`src/rtl/freq_meter_pkg.sv`:
```
// Shared types and default constants for the gated-window frequency meter.
package freq_meter_pkg;

  typedef enum logic [1:0] {
    IDLE    = 2'd0,
    MEASURE = 2'd1,
    REPORT  = 2'd2
  } state_t;

  // 48 MHz system clock, 6 MHz target, 1 ms gate.
  localparam int unsigned DEF_GATE_CYCLES = 48000;
  localparam int unsigned DEF_CNT_W       = 16;
  localparam int unsigned DEF_EXP_MIN     = 5990;
  localparam int unsigned DEF_EXP_MAX     = 6010;

  // Bits needed to hold 0..n-1, never less than one.
  function automatic int unsigned width_for(input int unsigned n);
    return (n < 2) ? 1 : $clog2(n);
  endfunction

endpackage

```
`src/rtl/sync_edge_det.sv`:
```
// Two-flop synchronizer followed by a rising-edge detector on the synchronized level.
module sync_edge_det (
  input  logic clk,
  input  logic reset,
  input  logic async_in,
  output logic sync_out,
  output logic rise
);

  logic sync1;
  logic sync2;
  logic prev;

  always_ff @(posedge clk or negedge reset) begin
    if (!reset) begin
      sync1 <= 1'b0;
      sync2 <= 1'b0;
      prev  <= 1'b0;
    end else begin
      sync1 <= async_in;
      sync2 <= sync1;
      prev  <= sync2;
    end
  end

  assign sync_out = sync2;
  assign rise     = sync2 & ~prev;

endmodule

```
`src/rtl/freq_meter.sv`:
```
// Counts rising edges of sig_in over a fixed clk gate window and flags the result in or out of range.
module freq_meter
  import freq_meter_pkg::*;
#(
  parameter int unsigned GATE_CYCLES = DEF_GATE_CYCLES,
  parameter int unsigned CNT_W       = DEF_CNT_W,
  parameter int unsigned EXP_MIN     = DEF_EXP_MIN,
  parameter int unsigned EXP_MAX     = DEF_EXP_MAX
) (
  input  logic             clk,
  input  logic             reset,
  input  logic             start,
  input  logic             sig_in,
  output logic             busy,
  output logic             done,
  output logic [CNT_W-1:0] edge_count,
  output logic             in_range,
  output logic             overflow
);

  localparam int unsigned GATE_W = width_for(GATE_CYCLES);
  localparam logic [CNT_W-1:0]  CNT_MAX   = '1;
  localparam logic [CNT_W-1:0]  MIN_C     = CNT_W'(EXP_MIN);
  localparam logic [CNT_W-1:0]  MAX_C     = CNT_W'(EXP_MAX);
  localparam logic [GATE_W-1:0] GATE_LOAD = GATE_W'(GATE_CYCLES - 1);

  state_t            state;
  logic [GATE_W-1:0] gate;
  logic [CNT_W-1:0]  cnt;
  logic              ovf;
  logic              rise;
  logic              sync_unused;

  logic [CNT_W-1:0]  cnt_nxt;
  logic              ovf_nxt;
  logic              range_nxt;
  logic              sat;

  sync_edge_det u_sync (
    .clk      (clk),
    .reset    (reset),
    .async_in (sig_in),
    .sync_out (sync_unused),
    .rise     (rise)
  );

  // Saturating count including this cycle's edge; also feeds the final result.
  assign sat       = (cnt == CNT_MAX);
  assign cnt_nxt   = (rise && !sat) ? cnt + CNT_W'(1) : cnt;
  assign ovf_nxt   = ovf | (rise & sat);
  assign range_nxt = !ovf_nxt && (cnt_nxt >= MIN_C) && (cnt_nxt <= MAX_C);

  always_ff @(posedge clk or negedge reset) begin
    if (!reset) begin
      state      <= IDLE;
      gate       <= '0;
      cnt        <= '0;
      ovf        <= 1'b0;
      busy       <= 1'b0;
      done       <= 1'b0;
      edge_count <= '0;
      in_range   <= 1'b0;
      overflow   <= 1'b0;
    end else begin
      done <= 1'b0;
      case (state)
        IDLE: begin
          if (start) begin
            state <= MEASURE;
            busy  <= 1'b1;
            gate  <= GATE_LOAD;
            cnt   <= '0;
            ovf   <= 1'b0;
          end
        end
        MEASURE: begin
          cnt <= cnt_nxt;
          ovf <= ovf_nxt;
          if (gate == '0) begin
            // Last gate cycle: its edge is already folded into cnt_nxt.
            state      <= REPORT;
            done       <= 1'b1;
            edge_count <= cnt_nxt;
            overflow   <= ovf_nxt;
            in_range   <= range_nxt;
          end else begin
            gate <= gate - GATE_W'(1);
          end
        end
        REPORT: begin
          state <= IDLE;
          busy  <= 1'b0;
        end
        default: begin
          state <= IDLE;
          busy  <= 1'b0;
        end
      endcase
    end
  end

endmodule

```
`config.mk`:
```
export PLATFORM = ihp-sg13g2
export DESIGN_NAME = freq_meter
export DESIGN_NICKNAME = d
export VERILOG_FILES = /design/src/rtl/freq_meter_pkg.sv /design/src/rtl/sync_edge_det.sv /design/src/rtl/freq_meter.sv
export SDC_FILE = /design/constraint.sdc
export NUM_CORES = 1
export LEC_CHECK = 0
export BUFFER_PORTS_ARGS = -buffer_cell sg13g2_buf_4
export CAP_MARGIN = 30
export CORE_MARGIN = 35
export CORE_UTILIZATION = 59
export CTS_BUF_LIST = sg13g2_buf_8 sg13g2_buf_16
export CTS_CLUSTER_DIAMETER = 60
export DETAILED_ROUTE_END_ITERATION = 10
export GPL_ROUTABILITY_DRIVEN = 0
export PLACE_DENSITY = 0.81
export SLEW_MARGIN = 10
export SYNTH_ARGS = -nofsm -noshare
export SYNTH_HDL_FRONTEND = slang
export SYNTH_SLANG_ARGS = --single-unit
```
`constraint.sdc`:
```
create_clock -name clk -period 1.7 [get_ports clk]
set_input_delay 0.425 -clock clk [delete_from_list [all_inputs] [get_ports clk]]
set_output_delay 0.425 -clock clk [all_outputs]
set_load 0.02 [all_outputs]
```
==> impl_results.md, run 1 <==
- CTS Buf Count: 17
- Tap cells: 0
- Total clock sinks: 58
- Final setup viols: 0
- Leak pwr: roughly 180 nW
- DR iter-0 viols: between 150 and 200
- Max-fanout violation count: 1
- # hold bufs at CTS: 0
- Root Buffer: buf_8
- Clk pin slew, worst setup/hold paths: roughly 0.030 ns
- First-pass GRT wire length: 15.1 mm
- Final WL: between 9 and 10 mm
- Top Ports: 24
- Critical path's largest stage delay: 0.23 ns
- Number of synthesized register bits: 58
- Via Count: 2,568
- Critical Path AT: 1.71 ns
- Cell count of the worst reg-to-reg path: 8
- Port buffer count: 23
- Setup total negative slack: 0 ns
- WHS: 0.193 ns
- Final period util: 90.3%
- Vias per std cell: 6.44
- YS warnings: 1
- Resize count post-CTS: 0
- Worst-Margin Slew: 0.298 ns
- Core Region: 8580 um^2
- Largest net degree at the start of global routing: 17
- Crit path kind: reg2reg
- Crit end category: flop
- Finished Cell Area: 6580 um^2
- Synth unique cells: 27
- Diode count: 0
- Metal3 WL: 4.15 mm
- Initial cell density of the core: 62.0%
- Worst EP required: 1.87 ns
- Post-detail-place hpwl: 7.01 mm
- Area growth, synth to finish: 23.6%
- Total die area: 27,200 um^2
- Type of origin of the critical path: flop
- Outcome: finished with violations
- Layout cell share with drive strength beyond 1: approximately an eighth
- Syn Nets: 337
- Worst-path fanout max: 8
- Max_cap viols: 0
- Skew final: 0.00544 ns
- Worst Hold Path Cells: 0
- Hold Path Class: reg2reg
- Fillers: 361
- Clock Latency Late Sink: 0.29 ns
- Number of placement rows: 24
- Final min period: between 1.5 and 2 ns
- CTS tree: done
- DR WL/cell: 23.7 um
- Synth Instances: roughly 330
- WL Metal2: approximately 5 mm
- CTS H-Tree Depth: 4
- Worst relative slew slack: 88.1%
- PwrDens: 660 nW/um^2
- DP Area: roughly 5800 um^2
- Worst VDD drop: a little under 5 mV
- Number of global-route vias before repair: 2,463
- Synthesized area: 5320 um^2
- # DRC: 0
- Die Y: 165 um
- FMAX: between 600 and 700 MHz
- Routed wl Metal4: around 310 um
- CTS Buffer Depth: 2
- Fin. max-slew vios: 0
- CP Cell Sequence: nor3_2, nand4_1, nor3_2, nand2_1, buf_1, buf_1, nand2_1, o21ai_1
- Die width: 165 um
- Endpoints failing hold: 0
- Grt ovf: 0
- Critical path depth: 8
- Critical path buffer and inverter count: 2
- Initial antenna violation count: 0
- Unrepaired setup endpoints after global routing: no
- First-pass DRT Iterations: 4
- Total GRT Usage: 4.98%
- CP max stage cell: dfrbpq_1
- Failing checks: max-fanout violations
- Sequential-to-total area share from yosys stat: 53.4%
- ANT nets after route: 0
- Post-CTS Setup Inserts: 0
- Synth Area per Inst: 16.0 um^2
- Crit path max-delay family: simple AND/OR/NAND/NOR gates
- Final Net Count: between 300 and 400
path summary, 6_finish.rpt:
kind | from | end | slack, ns
worst max-delay path | gate[0] | edge_count[9] | 0.17
worst min-delay path | u_sync.sync1 | u_sync.sync_out | 0.19
worst max register to register | gate[0] | edge_count[9] | 0.17
worst min register to register | u_sync.sync1 | u_sync.sync_out | 0.19
max in group asynchronous | reset | gate[5] | 0.90
min in group asynchronous | reset | cnt[15] | 0.35
sequential cells by signal, indices dropped and copies added (netlist names):
signal / cells
busy: 1
cnt: 16
done: 1
edge_count: 16
gate: 16
in_range: 1
overflow: 1
ovf: 1
state: 2
u_sync.prev: 1
u_sync.sync1: 1
u_sync.sync_out: 1
placed cells by master, fill, tap and decap left out:
cell type / instances
dfrbpq_1: 58
xor2_1: 4
o21ai_1: 68
a21o_1: 11
buf_1: 33
nand4_1: 6
nand2_1: 41
or2_2: 1
nor3_1: 15
or2_1: 1
a21oi_1: 26
buf_16: 16
or4_1: 3
a22oi_1: 1
xnor2_1: 6
nand3_1: 7
nor3_2: 3
buf_8: 1
nor4_2: 1
nor2b_2: 1
nor4_1: 8
nor2_1: 19
mux2_1: 2
nand2b_1: 1
and2_1: 6
nand3b_1: 2
buf_4: 23
buf_2: 2
inv_1: 31
nor2b_1: 2
power breakdown:
group / switching, mW / internal [mW]
clock network: 0.511 / 1.41
registers: 0.102 / 2.03
logic: 0.170 / 0.113
cells in the mapped netlist, drive strengths merged:
| cell | number | area share, % |
|---|---|---|
| o21ai | 68 | 12 |
| a22oi | 1 | 0.20 |
| a21oi | 26 | 4.4 |
| a21o | 11 | 2.6 |
| nor2b | 3 | 0.58 |
| nor2 | 19 | 2.6 |
| and2 | 6 | 1.0 |
| or2 | 2 | 0.38 |
| or4 | 3 | 0.82 |
| nand3b | 2 | 0.48 |
| xnor2 | 6 | 1.6 |
| nand2 | 41 | 5.6 |
| dfrbpq | 58 | 53 |
| nand3 | 7 | 1.2 |
| nor3 | 18 | 3.5 |
| buf | 15 | 2.2 |
| xor2 | 4 | 1.1 |
| nor4 | 9 | 2.0 |
| nand4 | 6 | 1.2 |
| inv | 25 | 2.6 |
| nand2b | 1 | 0.17 |
| mux2 | 2 | 0.68 |
cells by family after synthesis:
| logic type | after synthesis | share of synthesized area [%] |
|---|---|---|
| buf+inv | 40 | 4.77 |
| xor+xnor | 10 | 2.73 |
| mux | 2 | 0.682 |
| flops | 58 | 53.4 |
| compound gates | 106 | 18.9 |
| simple gates | 117 | 19.6 |
per-stage QoR:
step / setup WS, ns / util (%) / cells / power [mW]
2_1_floorplan: 0.338 / - / 333 / 2.32
3_3_place_gp: 0.246 / 67.6 / 376 / 2.41
3_5_place_dp: 0.189 / 67.6 / 376 / 2.42
4_1_cts: 0.176 / 76.7 / 399 / 4.36
5_1_grt: 0.0103 / 76.7 / 399 / 4.47
6_report: 0.165 / 76.7 / 399 / 4.34
per-layer routing:
layer / vias to the layer above / GRT usage [%] / part of all wire [%]
Metal1: 1334 / - / -
Metal2: 1165 / 12.8 / 53
Metal3: 67 / 7.69 / 44
Metal4: 2 / 0 / 3.3
Metal5: - / 0 / 0.31
cell type report:
| type | instances | area [um^2] | area share (%) |
|---|---|---|---|
| clock inverters | 6 | 32.7 | 0.497 |
| inverters | 25 | 136 | 2.07 |
| clock buffers | 17 | 749 | 11.4 |
| multi-input cells | 235 | 2230 | 33.8 |
| flip-flops and latches | 58 | 2840 | 43.2 |
| repair buffers | 58 | 591 | 8.99 |
Note: power is estimated with default switching activity, not from simulation.
==> run 2: changes to the inputs <==
--- a/config.mk
+++ b/config.mk
@@ -5,6 +5,7 @@
 export SDC_FILE = /design/constraint.sdc
 export NUM_CORES = 1
 export LEC_CHECK = 0
+export ABC_AREA = 1
 export BUFFER_PORTS_ARGS = -buffer_cell sg13g2_buf_4
 export CAP_MARGIN = 30
 export CORE_MARGIN = 35
==> impl_results.md, run 2 <==
- Outcome: finished with violations
- Failing checks: max-fanout violations, negative setup slack
- Sequential-to-total area share from yosys stat: a little over half
- Port buffer count: 23
- Core Region: 8670 um^2
- Worst Hold Path Cells: 0
- Crit end category: flop
- Reg2reg setup slack: -0.19 ns
- Die width: between 150 and 200 um
- Diode count: 0
- Hold path endpoint: u_sync.sync_out
- First-pass GRT wire length: between 20 and 25 mm
- Synth cell count leaders: 115 x nand2_1, 58 x dfrbpq_1, 42 x inv_1, 37 x o21ai_1, 36 x nand3_1
- Worst-path fanout max: 5
- Most used standard cell by instance count after synthesis: nand2_1
- Hold Path Class: reg2reg
- Cell count of the worst reg-to-reg path: 15
- WHS: 0.199 ns
- Number of global-route vias before repair: 3,072
- Number of placement rows: 24
- Max-fanout violation count: 1
- Via Count: 3,140
- Largest net degree at the start of global routing: 17
- Synth area leader: dfrbpq_1
- Unrepaired setup endpoints after global routing: yes
- Final period util: 111%
- # hold bufs at CTS: 0
- RR Endpoint: in_range
- CTS tree: done
- Syn Nets: 380
- CTS Buffer Depth: 2
- Fin. max-slew vios: 0
- Synth Area per Inst: roughly 14 um^2
- Synthesized area: roughly 5400 um^2
- Grt ovf: 0
- Critical Path AT: 2.06 ns
- Most used flip-flop cell after synthesis: dfrbpq_1
- Most common cell after layout, fill and taps aside: nand2_1
- Initial antenna violation count: 0
- Tap cells: 0
- Final Net Count: about 500
- Area growth, synth to finish: 37.4%
- Total GRT Usage: under 10%
- Worst EP required: 1.88 ns
- CTS H-Tree Depth: 4
- Skew final: about 0.011 ns
- Max_cap viols: 0
- Total clock sinks: 58
- Layout cell share with drive strength beyond 1: 21.7%
- Post-detail-place hpwl: 7.58 mm
- Vias per std cell: 6.31
- PwrDens: just under 700 nW/um^2
- FMAX: 530 MHz
- Final min period: 1.89 ns
- # DRC: 0
- Number of synthesized register bits: 58
- Type of origin of the critical path: flop
- CP Cell Sequence: nor3_2, nand2_2, nor2_2, nand2_2, nor2_2, nand2_2, nor3_2, nand3_1, nor3_2, nand2_2, buf_8, nor3_2, buf_2, nand3_1, nand2_1
- Yosys top cell area share: 52.4%
- DR iter-0 viols: 334
- Worst relative slew slack: 88.1%
- Endpoints failing hold: 0
- CP max stage cell: dfrbpq_2
- Clock Latency Late Sink: 0.30 ns
- Worst VDD drop: around 8.8 mV
- Hold_sp: u_sync.sync1
- Final critical-path setup slack: -0.188 ns
- Clk pin slew, worst setup/hold paths: about 0.030 ns
- Worst-Margin Slew: 0.299 ns
- Place WS: -0.0238 ns
- Root Buffer: buf_8
- Most frequent cells in the layout: 80 x nand2_1, 73 x buf_1, 55 x dfrbpq_1
- Leak pwr: 152 nW
- Top post-synthesis cells by area: dfrbpq_1 52%, nand2_1 15%, o21ai_1 6.2%
- Synth Instances: between 300 and 400
- Synth unique cells: 23
- Initial cell density of the core: 62.6%
- ANT nets after route: 0
- Total die area: 27,500 um^2
- Crit path kind: reg2reg
- DR WL/cell: 26.3 um
- Final WL: 13.1 mm
- Worst R2R Start: gate[1]
- Die Y: 166 um
- Critical path's largest stage delay: 0.20 ns
- YS warnings: 1
- Final core utilization: 86.1%
- Final setup viols: 35
- Final Power: 5.09 mW
- Largest registers: cnt x16, edge_count x16, gate x16
- CTS Buf Count: 17
- Top Ports: 24
- First-pass DRT Iterations: 4
[run 2: changes by cell type after synthesis, sizes merged, moves of 7 or more]
cell	change
nand2	+80
o21ai	-31
nand3	+29
inv	+17
a21oi	-16
a21o	-11
nor4	-9
nor2	+8
nor3	-7
[run 2: per-layer routing]
metal | track usage [%] | vias to the layer above | wire (um)
Metal3 | 9.23 | 237 | 5140
Metal2 | 16.4 | 1412 | 6500
Metal5 | 0 | - | 0
Metal1 | - | 1491 | -
Metal4 | 0.799 | 0 | 1440
[run 2: worst max path at each step]
| stage | startpoint | to | cells after the start |
|---|---|---|---|
| 6_report | gate[1] | in_range | 15 |
| 5_1_grt | gate[1] | edge_count[4] | 15 |
| 4_1_cts | gate[2] | edge_count[0] | 15 |
| 3_5_place_dp | gate[1] | edge_count[14] | 15 |
| 3_3_place_gp | gate[1] | edge_count[10] | 15 |
| 2_1_floorplan | gate[0] | edge_count[5] | 15 |
[run 2: kinds of logic after synthesis]
logic type / count (synthesis) / share of synthesized area, %
simple gates: 211 / 31.7
flops: 58 / 52.4
buf+inv: 53 / 6.22
compound gates: 47 / 7.86
xor+xnor: 7 / 1.87
[run 2: where the power goes]
group | internal [mW] | total (mW) | switching [mW]
Sequential | 2.17 | 2.33 | 0.165
Combinational | 0.323 | 0.805 | 0.483
Clock | 1.42 | 1.96 | 0.542
Total | 3.90 | 5.09 | 1.19
[run 2: critical path: cells and delay by family, from the launching register on]
family | cells | cell delay (ns)
and+or+nand+nor | 13 | 1.33
DFF | 1 | 0.20
buffers and inverters | 2 | 0.25
[run 2: layout make-up]
class	instances	area, um^2
multi-input cells	265	2390
inverters	42	230
fillers	269	1210
flip-flops and latches	58	2850
clock buffers	17	749
clock inverters	6	32.7
repair buffers	110	1210
[run 2: what timing repair did]
item                       in CTS  in global routing
setup endpoints to repair      31                 37
pin swaps                      22                 15
setup buffers                  44                 12
resized for setup              40                 21
gates cloned                    0                  0
[run 2: through the flow]
step                      setup TNS (ns)  std cells  area (um^2)
after global routing               -7.74        498         7460
after global placement                 0        433         6040
after detailed placement         -0.0624        433         6040
final                              -5.64        498         7460
after CTS                          -1.72        497         7350
after floorplan                        0        376         5430
